## config.mk

```make
export PLATFORM = ihp-sg13g2
export DESIGN_NAME = mem_access_unit
export DESIGN_NICKNAME = d
export VERILOG_FILES = /design/src/rtl/mem_access_unit_pkg.sv /design/src/rtl/mem_lane_align.sv /design/src/rtl/mem_access_unit.sv
export SDC_FILE = /design/constraint.sdc
export NUM_CORES = 1
export LEC_CHECK = 0
export ABC_AREA = 0
export BUFFER_PORTS_ARGS = -buffer_cell sg13g2_buf_1
export CORE_ASPECT_RATIO = 1.25
export CORE_MARGIN = 25
export CORE_UTILIZATION = 43
export CTS_BUF_LIST = sg13g2_buf_4 sg13g2_buf_8
export DETAILED_ROUTE_END_ITERATION = 8
export PLACE_DENSITY_LB_ADDON = 0.1
export REMOVE_ABC_BUFFERS = 1
export SYNTH_ARGS = -nofsm -noshare
export SYNTH_HDL_FRONTEND = slang
export SYNTH_SLANG_ARGS = --single-unit
```

## constraint.sdc

```tcl
create_clock -name clk -period 1.9 [get_ports clk]
set_input_delay 0.38 -clock clk [delete_from_list [all_inputs] [get_ports clk]]
set_output_delay 0.38 -clock clk [all_outputs]
set_load 0.01 [all_outputs]
```

## src/rtl/mem_access_unit_pkg.sv

```systemverilog
// Shared encodings for the MEM-stage load/store engine: access sizes, FSM states and
// byte-lane select patterns.
package mem_access_unit_pkg;

    localparam logic [1:0] SIZE_BYTE = 2'b00;
    localparam logic [1:0] SIZE_HALF = 2'b01;
    localparam logic [1:0] SIZE_WORD = 2'b10;

    typedef enum logic [1:0] {
        StIdle = 2'd0,
        StBusy = 2'd1,
        StDone = 2'd2
    } state_e;

    localparam logic [3:0] SEL_BYTE0   = 4'b0001;
    localparam logic [3:0] SEL_HALF_LO = 4'b0011;
    localparam logic [3:0] SEL_HALF_HI = 4'b1100;
    localparam logic [3:0] SEL_WORD    = 4'b1111;

endpackage

```

## src/rtl/mem_lane_align.sv

```systemverilog
// Little-endian byte-lane logic: store lane select and replication, alignment check,
// and load lane extraction with sign/zero extension.
module mem_lane_align
    import mem_access_unit_pkg::*;
#(
    parameter int unsigned DATA_W = 32
) (
    input  logic [1:0]        size,
    input  logic [1:0]        addr_lo,
    input  logic              is_unsigned,
    input  logic [DATA_W-1:0] store_data,
    input  logic [DATA_W-1:0] read_data,
    output logic [3:0]        sel,
    output logic [DATA_W-1:0] lane_wdata,
    output logic              misaligned,
    output logic [DATA_W-1:0] load_data
);

    logic [7:0]  byte_v;
    logic [15:0] half_v;

    always_comb begin
        byte_v = read_data[7:0];
        unique case (addr_lo)
            2'd0: byte_v = read_data[7:0];
            2'd1: byte_v = read_data[15:8];
            2'd2: byte_v = read_data[23:16];
            2'd3: byte_v = read_data[31:24];
            default: byte_v = read_data[7:0];
        endcase
        half_v = addr_lo[1] ? read_data[31:16] : read_data[15:0];
    end

    always_comb begin
        sel        = SEL_WORD;
        lane_wdata = store_data;
        misaligned = 1'b0;
        load_data  = read_data;
        case (size)
            SIZE_BYTE: begin
                sel        = SEL_BYTE0 << addr_lo;
                lane_wdata = {(DATA_W/8){store_data[7:0]}};
                load_data  = is_unsigned ? {{(DATA_W-8){1'b0}}, byte_v}
                                         : {{(DATA_W-8){byte_v[7]}}, byte_v};
            end
            SIZE_HALF: begin
                sel        = addr_lo[1] ? SEL_HALF_HI : SEL_HALF_LO;
                lane_wdata = {(DATA_W/16){store_data[15:0]}};
                misaligned = addr_lo[0];
                load_data  = is_unsigned ? {{(DATA_W-16){1'b0}}, half_v}
                                         : {{(DATA_W-16){half_v[15]}}, half_v};
            end
            // Size 11 behaves as a word access.
            default: begin
                sel        = SEL_WORD;
                lane_wdata = store_data;
                misaligned = (addr_lo != 2'b00);
                load_data  = read_data;
            end
        endcase
    end

endmodule

```

## src/rtl/mem_access_unit.sv

```systemverilog
// MEM-stage load/store engine: one req/ack data-bus transaction per aligned access,
// pipeline stall while busy, and registered MEM/WB writeback.
module mem_access_unit
    import mem_access_unit_pkg::*;
#(
    parameter int unsigned ADDR_W = 32,
    parameter int unsigned DATA_W = 32
) (
    input  logic              clk,
    input  logic              rst,
    input  logic              ex_mem_en,
    input  logic              ex_mem_write,
    input  logic [1:0]        ex_mem_size,
    input  logic              ex_mem_unsigned,
    input  logic [ADDR_W-1:0] ex_mem_addr,
    input  logic [DATA_W-1:0] ex_mem_wdata,
    input  logic              ex_wreg_en,
    input  logic [4:0]        ex_wreg_addr,
    input  logic [DATA_W-1:0] ex_result,
    output logic              bus_req,
    output logic              bus_we,
    output logic [ADDR_W-1:0] bus_addr,
    output logic [3:0]        bus_sel,
    output logic [DATA_W-1:0] bus_wdata,
    input  logic              bus_ack,
    input  logic [DATA_W-1:0] bus_rdata,
    output logic              stall_req,
    output logic              wb_wreg_en,
    output logic [4:0]        wb_wreg_addr,
    output logic [DATA_W-1:0] wb_wdata,
    output logic              addr_err,
    output logic [ADDR_W-1:0] addr_err_vaddr
);

    state_e state_q, state_d;

    logic [ADDR_W-1:0] addr_q;
    logic [1:0]        size_q;
    logic              uns_q;
    logic              write_q;
    logic [DATA_W-1:0] wdata_q;
    logic [4:0]        rt_q;

    logic              wb_en_d;
    logic [4:0]        wb_addr_d;
    logic [DATA_W-1:0] wb_data_d;
    logic              err_d;
    logic [ADDR_W-1:0] vaddr_d;

    logic              is_idle, is_busy, accept;
    logic [1:0]        op_size, op_addr_lo;
    logic              op_uns;
    logic [DATA_W-1:0] op_wdata;
    logic [3:0]        lane_sel;
    logic [DATA_W-1:0] lane_wdata, load_data;
    logic              misaligned;

    assign is_idle = (state_q == StIdle);
    assign is_busy = (state_q == StBusy);

    // The aligner sees the live op while idle and the latched op afterwards.
    assign op_size    = is_idle ? ex_mem_size     : size_q;
    assign op_addr_lo = is_idle ? ex_mem_addr[1:0] : addr_q[1:0];
    assign op_uns     = is_idle ? ex_mem_unsigned : uns_q;
    assign op_wdata   = is_idle ? ex_mem_wdata    : wdata_q;

    mem_lane_align #(
        .DATA_W(DATA_W)
    ) u_align (
        .size        (op_size),
        .addr_lo     (op_addr_lo),
        .is_unsigned (op_uns),
        .store_data  (op_wdata),
        .read_data   (bus_rdata),
        .sel         (lane_sel),
        .lane_wdata  (lane_wdata),
        .misaligned  (misaligned),
        .load_data   (load_data)
    );

    assign accept = is_idle && ex_mem_en && !misaligned;

    always_ff @(posedge clk) begin
        if (rst) begin
            state_q <= StIdle;
        end else begin
            state_q <= state_d;
        end
    end

    always_comb begin
        state_d = state_q;
        case (state_q)
            StIdle:  if (accept) state_d = StBusy;
            StBusy:  if (bus_ack) state_d = StDone;
            StDone:  state_d = StIdle;
            default: state_d = StIdle;
        endcase
    end

    always_comb begin
        bus_req   = is_busy;
        bus_we    = is_busy && write_q;
        bus_addr  = is_busy ? {addr_q[ADDR_W-1:2], 2'b00} : '0;
        bus_sel   = is_busy ? lane_sel : 4'b0000;
        bus_wdata = is_busy ? lane_wdata : '0;
        stall_req = !rst && (accept || is_busy);
    end

    always_ff @(posedge clk) begin
        if (rst) begin
            addr_q  <= '0;
            size_q  <= SIZE_BYTE;
            uns_q   <= 1'b0;
            write_q <= 1'b0;
            wdata_q <= '0;
            rt_q    <= '0;
        end else if (accept) begin
            addr_q  <= ex_mem_addr;
            size_q  <= ex_mem_size;
            uns_q   <= ex_mem_unsigned;
            write_q <= ex_mem_write;
            wdata_q <= ex_mem_wdata;
            rt_q    <= ex_wreg_addr;
        end
    end

    always_comb begin
        wb_en_d   = 1'b0;
        wb_addr_d = '0;
        wb_data_d = '0;
        err_d     = 1'b0;
        vaddr_d   = addr_err_vaddr;
        case (state_q)
            StIdle: begin
                if (!ex_mem_en) begin
                    wb_en_d   = ex_wreg_en;
                    wb_addr_d = ex_wreg_addr;
                    wb_data_d = ex_result;
                end else if (misaligned) begin
                    err_d   = 1'b1;
                    vaddr_d = ex_mem_addr;
                end
            end
            StBusy: begin
                if (bus_ack && !write_q) begin
                    wb_en_d   = 1'b1;
                    wb_addr_d = rt_q;
                    wb_data_d = load_data;
                end
            end
            default: ;
        endcase
    end

    always_ff @(posedge clk) begin
        if (rst) begin
            wb_wreg_en     <= 1'b0;
            wb_wreg_addr   <= '0;
            wb_wdata       <= '0;
            addr_err       <= 1'b0;
            addr_err_vaddr <= '0;
        end else begin
            wb_wreg_en     <= wb_en_d;
            wb_wreg_addr   <= wb_addr_d;
            wb_wdata       <= wb_data_d;
            addr_err       <= err_d;
            addr_err_vaddr <= vaddr_d;
        end
    end

endmodule
```

==> impl_metrics.ini, run 1 <==
[power_and_ir_drop]
p_leak_nw = 985.1
ir_worst_vdd_uv = 10730
p_sw_frac = 0.2127
power_frac_clock = 0.336
internal_power_mw = 6.891
total_power_mw = 8.754
combPwrFrac = 0.146
p_seq_frac = 0.519
power.switching_mw = 1.862
powerDensity_mw_per_mm2 = 456.6

[global_route]
busiest_layer = Metal2
grt_pass1_vias = 8043
antenna_found_initial = 0
grt_max_degree = 17
grtUsagemetal4 = 0
grt_use_metal2 = 0.2270
overflow = 0
grt_pass1_wl_mm = 58.51
grtUsagemetal3 = 0.1612
grt_usage = 0.09553

[synth]
synth-seq-area-share = 0.4836
ys.flop_type = dfrbpq_1
netlist_area_mm2 = 0.01479
yosysTopAreaCell = dfrbpq_1
ys_top_cells_by_area = dfrbpq_1 (48%), a21oi_1 (9.8%), nand2_1 (8.5%), nand2_2 (3.8%), mux2_1 (3.6%)
ys_types = 32
syn_area_per_cell_um2 = 16.68
netlist.area_leader.share = 0.4836
ys_ff_latch = 146
synth_cells = 887
yosys_warnings = 1

[hold_path]
min_to = wdata_q[23]$_SDFFE_PP0P_
hp-start = ex_mem_wdata[23]
hp-class = in -> reg
hold_depth = 3

[run]
drv_cap = 0

[route]
wl_mm = 40.63
via_per_inst = 5.382
drc_errors = 0
antenna_left = 0
vias = 7686
drtPass1Iterations = 4
drt_iter0_drc = 464
wl_per_cell_um = 28.45

[clock_network]
h-tree-depth = 5
cts.path.max_buffers = 3
cts_root_buf = buf_8
insertion_delay_ps = 310
hold_buffers = 0
path_clk_slew_ps = 30
cts_tree = done
cts_made_buffers = 49
cts.sink_count = 146

[timing]
max_slew.worst_pin.slew_ps = 471.5
period_share = 0.9564
maxSlewViolCount = 0
relSlewSlack = 0.8119
finalHoldViolCount = 0
clock.fmax_ghz = 0.5503
fin_crit_ps = 1817
setup_violations = 0
tns_ps = 0
drv_fanout = 1
finClkSkew_ps = 9.134

[placed_design]
dp.cells = 1361
io_buffers = 281
dpl.hpwl_mm = 33.00
gp_congestion = 0.5692

[critical_path]
critPathLaunchType = flop
reg2reg_to = wb_wdata[16]$_SDFF_PP0_
worstPathCellList = or2_2, mux2_2, a21o_1, a21o_1, a21oi_2, buf_8
crit_type = reg -> out
worstSetupEndpointType = primary output
rr_worst_depth = 9
rr_startpoint = state_q[0]$_SDFFE_PP0P_
r2r_slack_ps = 220
critical_path_peak_fanout = 6
cp_common_cell = a21o_1
slowest_stage = dfrbpq_2
cpPeakStageDelay_ps = 200
worstPathArrival_ps = 1440
required_ps = 1520

[final_layout]
layout-drive-gt1-share = 0.1254
ff_latch_area_mm2 = 0.007154
antennaDiodeCount = 0
area_growth_pct = 29.61
nFillCells = 1955
nets = 1558
finalNonFillerCells = 1428
multiInputGateArea_mm2 = 0.006432

[run_status]
violations = max-fanout violations
status = finished with violations

[die]
die_w_um = 215.9
die_h_um = 257.4
coreArea_mm2 = 0.03370
n_tap_cell = 0
die-area_mm2 = 0.05556
rows = 54
start_util = 0.4389
io-pin-count = 284
power by group through the flow:
stage | Clock (mW) | Combinational, mW | Sequential (mW)
2_1_floorplan | 0 | 0.671 | 4.58
3_3_place_gp | 0 | 1.22 | 4.57
3_5_place_dp | 0 | 1.24 | 4.58
4_1_cts | 2.97 | 1.26 | 4.54
5_1_grt | 3.14 | 1.41 | 4.56
6_report | 2.94 | 1.27 | 4.54
through the flow:
| stage | util | setup slack [ps] | instance area [um2] | hold slack, ps |
|---|---|---|---|---|
| finish | 0.5689 | 82.79 | 19170 | 239.5 |
| detailed placement | 0.5273 | 74.97 | 17770 | 287.9 |
| global placement | 0.5273 | 115.5 | 17770 | 281.3 |
| global route | 0.5689 | -16.25 | 19170 | 200.6 |
| floorplan | - | -1418 | 14630 | 271.2 |
| CTS | 0.5661 | -11.63 | 19080 | 217.5 |
cell usage in the layout (no fill, tap or decap), types with 36 or more instances in the layout:
| cell type | count |
|---|---|
| a22oi_1 | 43 |
| nand2b_1 | 36 |
| a21oi_1 | 154 |
| nand2_2 | 52 |
| dfrbpq_1 | 145 |
| tiehi | 146 |
| buf_1 | 365 |
| nand2_1 | 174 |
| buf_8 | 57 |
| and2_1 | 50 |
synthesized netlist by cell type, types with 2 or more instances:
| master | instances |
|---|---|
| nor3_1 | 4 |
| buf_4 | 6 |
| and2_1 | 50 |
| nand2b_1 | 36 |
| a221oi_1 | 16 |
| nand2_2 | 52 |
| nor4_2 | 10 |
| nand2_1 | 174 |
| and3_1 | 19 |
| or2_1 | 2 |
| a22oi_1 | 43 |
| buf_8 | 18 |
| nor4_1 | 7 |
| nor2b_1 | 3 |
| dfrbpq_1 | 146 |
| a21oi_2 | 2 |
| mux2_2 | 2 |
| buf_16 | 7 |
| a21o_1 | 3 |
| a21oi_1 | 160 |
| o21ai_1 | 18 |
| inv_1 | 4 |
| nor2_1 | 16 |
| nand3_1 | 3 |
| mux2_1 | 29 |
| buf_1 | 44 |
| buf_2 | 8 |
per-layer routing:
layer   share of wire  routed length [um]
Metal2           0.50               20230
Metal4          0.024                 959
Metal3           0.48               19440
Metal5              0                   0
layout make-up:
type,count,share of cell area
Multi-Input combinational cell,652,0.3355
Tie cell,148,0.05602
Inverter,4,0.001230
Sequential cell,146,0.3731
Timing Repair Buffer,415,0.1699
Clock buffer,49,0.06028
Clock inverter,14,0.003975
cells by family (layout without fill, tap and decap cells):
logic type             after synthesis  count (layout)  share of synthesized area
flip-flops                         146             146                     0.4836
AO/OA/AOI/OAI                      242             242                     0.1610
multiplexers                        32              32                    0.04085
AND/OR/NAND/NOR                    378             378                     0.2296
buffers and inverters               87             482                    0.08403
other                                2             148                  0.0009813
how the worst max path moves through the flow:
| stage | from | to | slack [ps] |
|---|---|---|---|
| after floorplan | state_q[1]$_SDFFE_PP0P_ | stall_req | -1420 |
| after global placement | ex_mem_size[0] | bus_wdata[9] | 120 |
| after detailed placement | state_q[0]$_SDFFE_PP0P_ | addr_err_vaddr[22]$_SDFFE_PP0P_ | 70 |
| after CTS | state_q[0]$_SDFFE_PP0P_ | stall_req | -10 |
| after global routing | state_q[1]$_SDFFE_PP0P_ | bus_wdata[31] | -20 |
| final | state_q[0]$_SDFFE_PP0P_ | stall_req | 80 |
flip-flops by register name, indices dropped and copies added (netlist names):
name / count
addr_err_vaddr: 32
addr_q: 32
wb_wdata: 32
wdata_q: 32
rt_q: 5
wb_wreg_addr: 5
size_q: 2
state_q: 2
addr_err: 1
uns_q: 1
wb_wreg_en: 1
write_q: 1
repair_timing:
action | 4_1_cts | 5_1_grt
setup buffers | 4 | 0
endpoints found under the setup margin | 27 | 49
gates resized for setup | 12 | 23
pin swaps | 1 | 1
critical path: cells and delay by family (launching register included):
family | cells | cell delay, ps
compound gates | 3 | 450
buf+inv | 1 | 100
flops | 1 | 200
mux | 1 | 200
simple gates | 1 | 180
Note: power is estimated with default switching activity, not from simulation.
==> run 2: changes to the inputs <==
Settings changed: BUFFER_PORTS_ARGS -buffer_cell sg13g2_buf_1 to -buffer_cell sg13g2_buf_2.
==> impl_metrics.ini, run 2 (same netlist as run 1, synthesis figures left out) <==
[run_status]
status = finished with violations
violations = max-fanout violations

[timing]
relSlewSlack = 0.8050
tns_ps = 0
clock.fmax_ghz = 0.5587
fin_crit_ps = 1790
max_slew.worst_pin.slew_ps = 489.0
finClkSkew_ps = 6.467
drv_fanout = 1
rsz0062_at_grt = yes
finalHoldViolCount = 0
period_share = 0.9421
maxSlewViolCount = 0
setup_violations = 0

[power_and_ir_drop]
p_sw_frac = 0.2116
p_seq_frac = 0.515
internal_power_mw = 6.949
combPwrFrac = 0.152
powerDensity_mw_per_mm2 = 448.6
ir_worst_vdd_uv = 19990
p_leak_nw = 985.5
power.switching_mw = 1.865
power_frac_clock = 0.333

[placed_design]
io_buffers = 281
dp.cells = 1360
dpl.hpwl_mm = 33.37
gp_congestion = 0.5675

[global_route]
grt_pass1_wl_mm = 59.47
overflow = 0
antenna_found_initial = 0
grt_max_degree = 17
grt_usage = 0.09707
grt_pass1_vias = 8006

[critical_path]
rr_worst_depth = 9
required_ps = 1520
reg2reg_to = wb_wdata[26]$_SDFF_PP0_
critical_path_peak_fanout = 7
r2r_slack_ps = 180
crit_type = reg -> out
worstPathArrival_ps = 1410
worstSetupEndpointType = primary output
critPathLaunchType = flop
rr_startpoint = state_q[0]$_SDFFE_PP0P_

[final_layout]
mostFrequentLayoutCells = buf_2 (301), nand2_1 (174), a21oi_1 (158), dfrbpq_1 (146), tiehi (146)
layout-drive-gt1-share = 0.3095
nets = 1558
finalNonFillerCells = 1428
nFillCells = 1886
antennaDiodeCount = 0
area_growth_pct = 32.85
final_common_cell = buf_2

[route]
vias = 7717
antenna_left = 0
via_per_inst = 5.404
wl_mm = 41.14
drt_iter0_drc = 438
drc_errors = 0
drtPass1Iterations = 5
wl_per_cell_um = 28.81

[hold_path]
hp-start = ex_mem_wdata[1]
min_to = wdata_q[1]$_SDFFE_PP0P_
hp-class = in -> reg
hold_depth = 3

[clock_network]
path_clk_slew_ps = 30
h-tree-depth = 5
cts_tree = done
insertion_delay_ps = 310
cts_root_buf = buf_8
cts.path.max_buffers = 3
cts.sink_count = 146
cts_made_buffers = 49

[die]
start_util = 0.4389
io-pin-count = 284
die-area_mm2 = 0.05556
die_h_um = 257.4
coreArea_mm2 = 0.03370
die_w_um = 215.9
rows = 54
n_tap_cell = 0

[run]
drv_cap = 0
[run 2: power groups by stage]
| stage | combinational (mW) | clock (mW) | sequential [mW] |
|---|---|---|---|
| 2_1_floorplan | 0.671 | 0 | 4.58 |
| 3_3_place_gp | 1.30 | 0 | 4.57 |
| 3_5_place_dp | 1.31 | 0 | 4.58 |
| 4_1_cts | 1.32 | 2.97 | 4.54 |
| 5_1_grt | 1.48 | 3.12 | 4.56 |
| 6_report | 1.34 | 2.93 | 4.54 |
[run 2: worst max-delay path by stage]
stage / endpoint / cells after the start / start / slack (ps)
finish: bus_wdata[8] / 7 / state_q[0]$_SDFFE_PP0P_ / 110
global route: bus_wdata[16] / 8 / state_q[1]$_SDFFE_PP0P_ / -20
CTS: stall_req / 7 / state_q[1]$_SDFFE_PP0P_ / 30
detailed placement: bus_wdata[24] / 7 / ex_mem_size[0] / 90
global placement: bus_wdata[13] / 7 / ex_mem_size[0] / 120
floorplan: stall_req / 5 / state_q[1]$_SDFFE_PP0P_ / -1420
[run 2: what timing repair did]
item                                    CTS  global route
endpoints found under the hold margin     0             0
hold buffers                              0             0
endpoints found under the setup margin   27            23
setup buffers                             0             5
pin swaps                                 0             0
resized for setup                         9             9
[run 2: metal layers]
| layer | part of all wire | wire (um) | GRT usage |
|---|---|---|---|
| Metal2 | 0.51 | 20820 | 0.2332 |
| Metal3 | 0.48 | 19550 | 0.1610 |
| Metal4 | 0.018 | 751 | 0.001032 |
| Metal5 | 0.00034 | 14 | 0 |
[run 2: area by class of cell]
cell class / instances / area (um2) / share of cell area
Clock buffer: 49 / 1156 / 0.05881
Sequential cell: 146 / 7152 / 0.3640
Inverter: 4 / 21.77 / 0.001108
Multi-Input combinational cell: 652 / 6418 / 0.3266
Timing Repair Buffer: 415 / 3754 / 0.1910
Clock inverter: 14 / 76.20 / 0.003878
Tie cell: 148 / 1074 / 0.05466
[run 2: through the flow]
stage	setup WS, ps	hold WS (ps)	total power [mW]	cell area [um2]	util
final	110.0	244.8	8.816	19650	0.5831
after global routing	-19.06	207.6	9.156	19650	0.5831
after CTS	27.79	222.6	8.836	19550	0.5801
after detailed placement	91.03	286.8	5.888	18290	0.5428
after global placement	120.6	282.8	5.868	18290	0.5426
after floorplan	-1418	271.2	5.248	14630	-
[run 2: critical path, stage by stage, from the launching register on]
cell and delay [ps]:
dfrbpq_1 170, or2_2 170, buf_4 120, a21oi_1 140, buf_2 170, nand2_1 110, a21oi_1 110, buf_2 100
==> run 3: changes to the inputs <==
Settings changed: GPL_ROUTABILITY_DRIVEN from default to 0.
Clock period 1.9 ns to 1.6 ns, I/O delays scaled along.
==> impl_metrics.ini, run 3 (same netlist as run 1, synthesis figures left out) <==
[global_route]
grt_pass1_vias = 8174
grt_pass1_wl_mm = 59.11
grt_max_degree = 17
grt_usage = 0.09603
antenna_found_initial = 0
overflow = 0

[timing]
drv_fanout = 1
finClkSkew_ps = 5.126
worst_slack_ps = -93.03
clock.fmax_ghz = 0.5907
maxSlewViolCount = 0
setup_violations = 28
period_share = 1.058
max_slew.worst_pin.slew_ps = 289.2
relSlewSlack = 0.8847
rsz0062_at_grt = yes
finalHoldViolCount = 0
fin_crit_ps = 1693

[clock_network]
insertion_delay_ps = 300
cts_made_buffers = 49
cts_tree = done
cts.path.max_buffers = 3
cts.sink_count = 146
hold_buffers = 0
path_clk_slew_ps = 30
cts_root_buf = buf_8
h-tree-depth = 5

[die]
die_w_um = 215.9
start_util = 0.4389
io-pin-count = 284
coreArea_mm2 = 0.03370
die_h_um = 257.4
rows = 54
die-area_mm2 = 0.05556
n_tap_cell = 0

[route]
drt_iter0_drc = 434
via_per_inst = 5.343
drtPass1Iterations = 4
wl_metal3_mm = 19.38
vias = 7796
drc_errors = 0
wl_metal2_mm = 20.32
wl_per_cell_um = 28.02
antenna_left = 0
wl_mm = 40.88
metal4_wirelength_mm = 1.177

[final_layout]
area_growth_pct = 39.46
nets = 1589
fin_area_mm2 = 0.02063
mostFrequentLayoutCells = buf_2 (313), nand2_1 (161), dfrbpq_1 (146), tiehi (146), a21oi_1 (135)
layout-drive-gt1-share = 0.3612
final_common_cell = buf_2
antennaDiodeCount = 0

[placed_design]
dpl.hpwl_mm = 33.13
io_buffers = 281
pre_cts_ws_ps = -83.33
placed_cell_area_mm2 = 0.01862

[run_status]
violations = max-fanout violations, negative setup slack
status = finished with violations

[critical_path]
worstSetupEndpointType = primary output
critical_path_peak_fanout = 6
worstPathArrival_ps = 1370
critPathLaunchType = flop
required_ps = 1280
crit_type = reg -> out

[power_and_ir_drop]
ir_worst_vdd_uv = 9620
powerDensity_mw_per_mm2 = 518.0
p_leak_nw = 937.0

[hold_path]
hp-class = in -> reg

[run]
drv_cap = 0
[run 3: metrics by stage]
| stage | cells | hold slack [ps] | power, mW | utilization | TNS [ps] |
|---|---|---|---|---|---|
| after CTS | 1448 | 163.5 | 10.67 | 0.6027 | -1498 |
| after global placement | 1375 | 282.6 | 7.040 | 0.5524 | -61.27 |
| final | 1459 | 183.8 | 10.69 | 0.6121 | -1087 |
| after floorplan | 950 | 271.2 | 6.232 | - | -160060 |
| after detailed placement | 1375 | 288.5 | 7.060 | 0.5524 | -459.1 |
| after global routing | 1459 | 147.8 | 11.12 | 0.6121 | -4693 |
[run 3: worst paths after layout]
check / startpoint / endpoint / slack [ps] / depth (start not counted)
max: state_q[0]$_SDFFE_PP0P_ / bus_wdata[27] / -90 / 7
min: ex_mem_wdata[18] / wdata_q[18]$_SDFFE_PP0P_ / 180 / 3
max reg2reg: state_q[0]$_SDFFE_PP0P_ / addr_err_vaddr[5]$_SDFFE_PP0P_ / 90 / 10
min reg2reg: addr_q[30]$_SDFFE_PP0P_ / addr_q[30]$_SDFFE_PP0P_ / 290 / 2
[run 3: where the power goes]
part           internal, mW  switching [mW]
clock                  2.27            1.22
sequential             5.30          0.0994
combinational         0.861           0.937
total                  8.43            2.26
[run 3: layout make-up]
| class | instances | area, um2 |
|---|---|---|
| Fill cell | 1893 | 13070 |
| Sequential cell | 146 | 7152 |
| Multi-Input combinational cell | 652 | 6630 |
| Timing Repair Buffer | 446 | 4520 |
| Clock buffer | 49 | 1156 |
| Tie cell | 148 | 1074 |
| Clock inverter | 14 | 76.20 |
| Inverter | 4 | 21.77 |
[run 3: worst max-delay path: stages, from the launching register on]
cell	delay, ps
dfrbpq_1	170
or2_2	190
buf_8	110
a21o_2	190
buf_8	110
a22oi_1	120
a21oi_2	90
buf_2	100
[run 3: layer usage]
layer | part of all wire | global-route usage | vias up
Metal5 | 0 | 0 | -
Metal4 | 0.029 | 0.0008735 | 0
Metal1 | - | - | 4143
Metal3 | 0.47 | 0.1598 | 145
Metal2 | 0.50 | 0.2301 | 3508
[run 3: what timing repair did]
action / CTS / global route
resized for setup: 72 / 35
setup buffers: 10 / 12
pin swaps: 19 / 15
endpoints found under the setup margin: 34 / 91
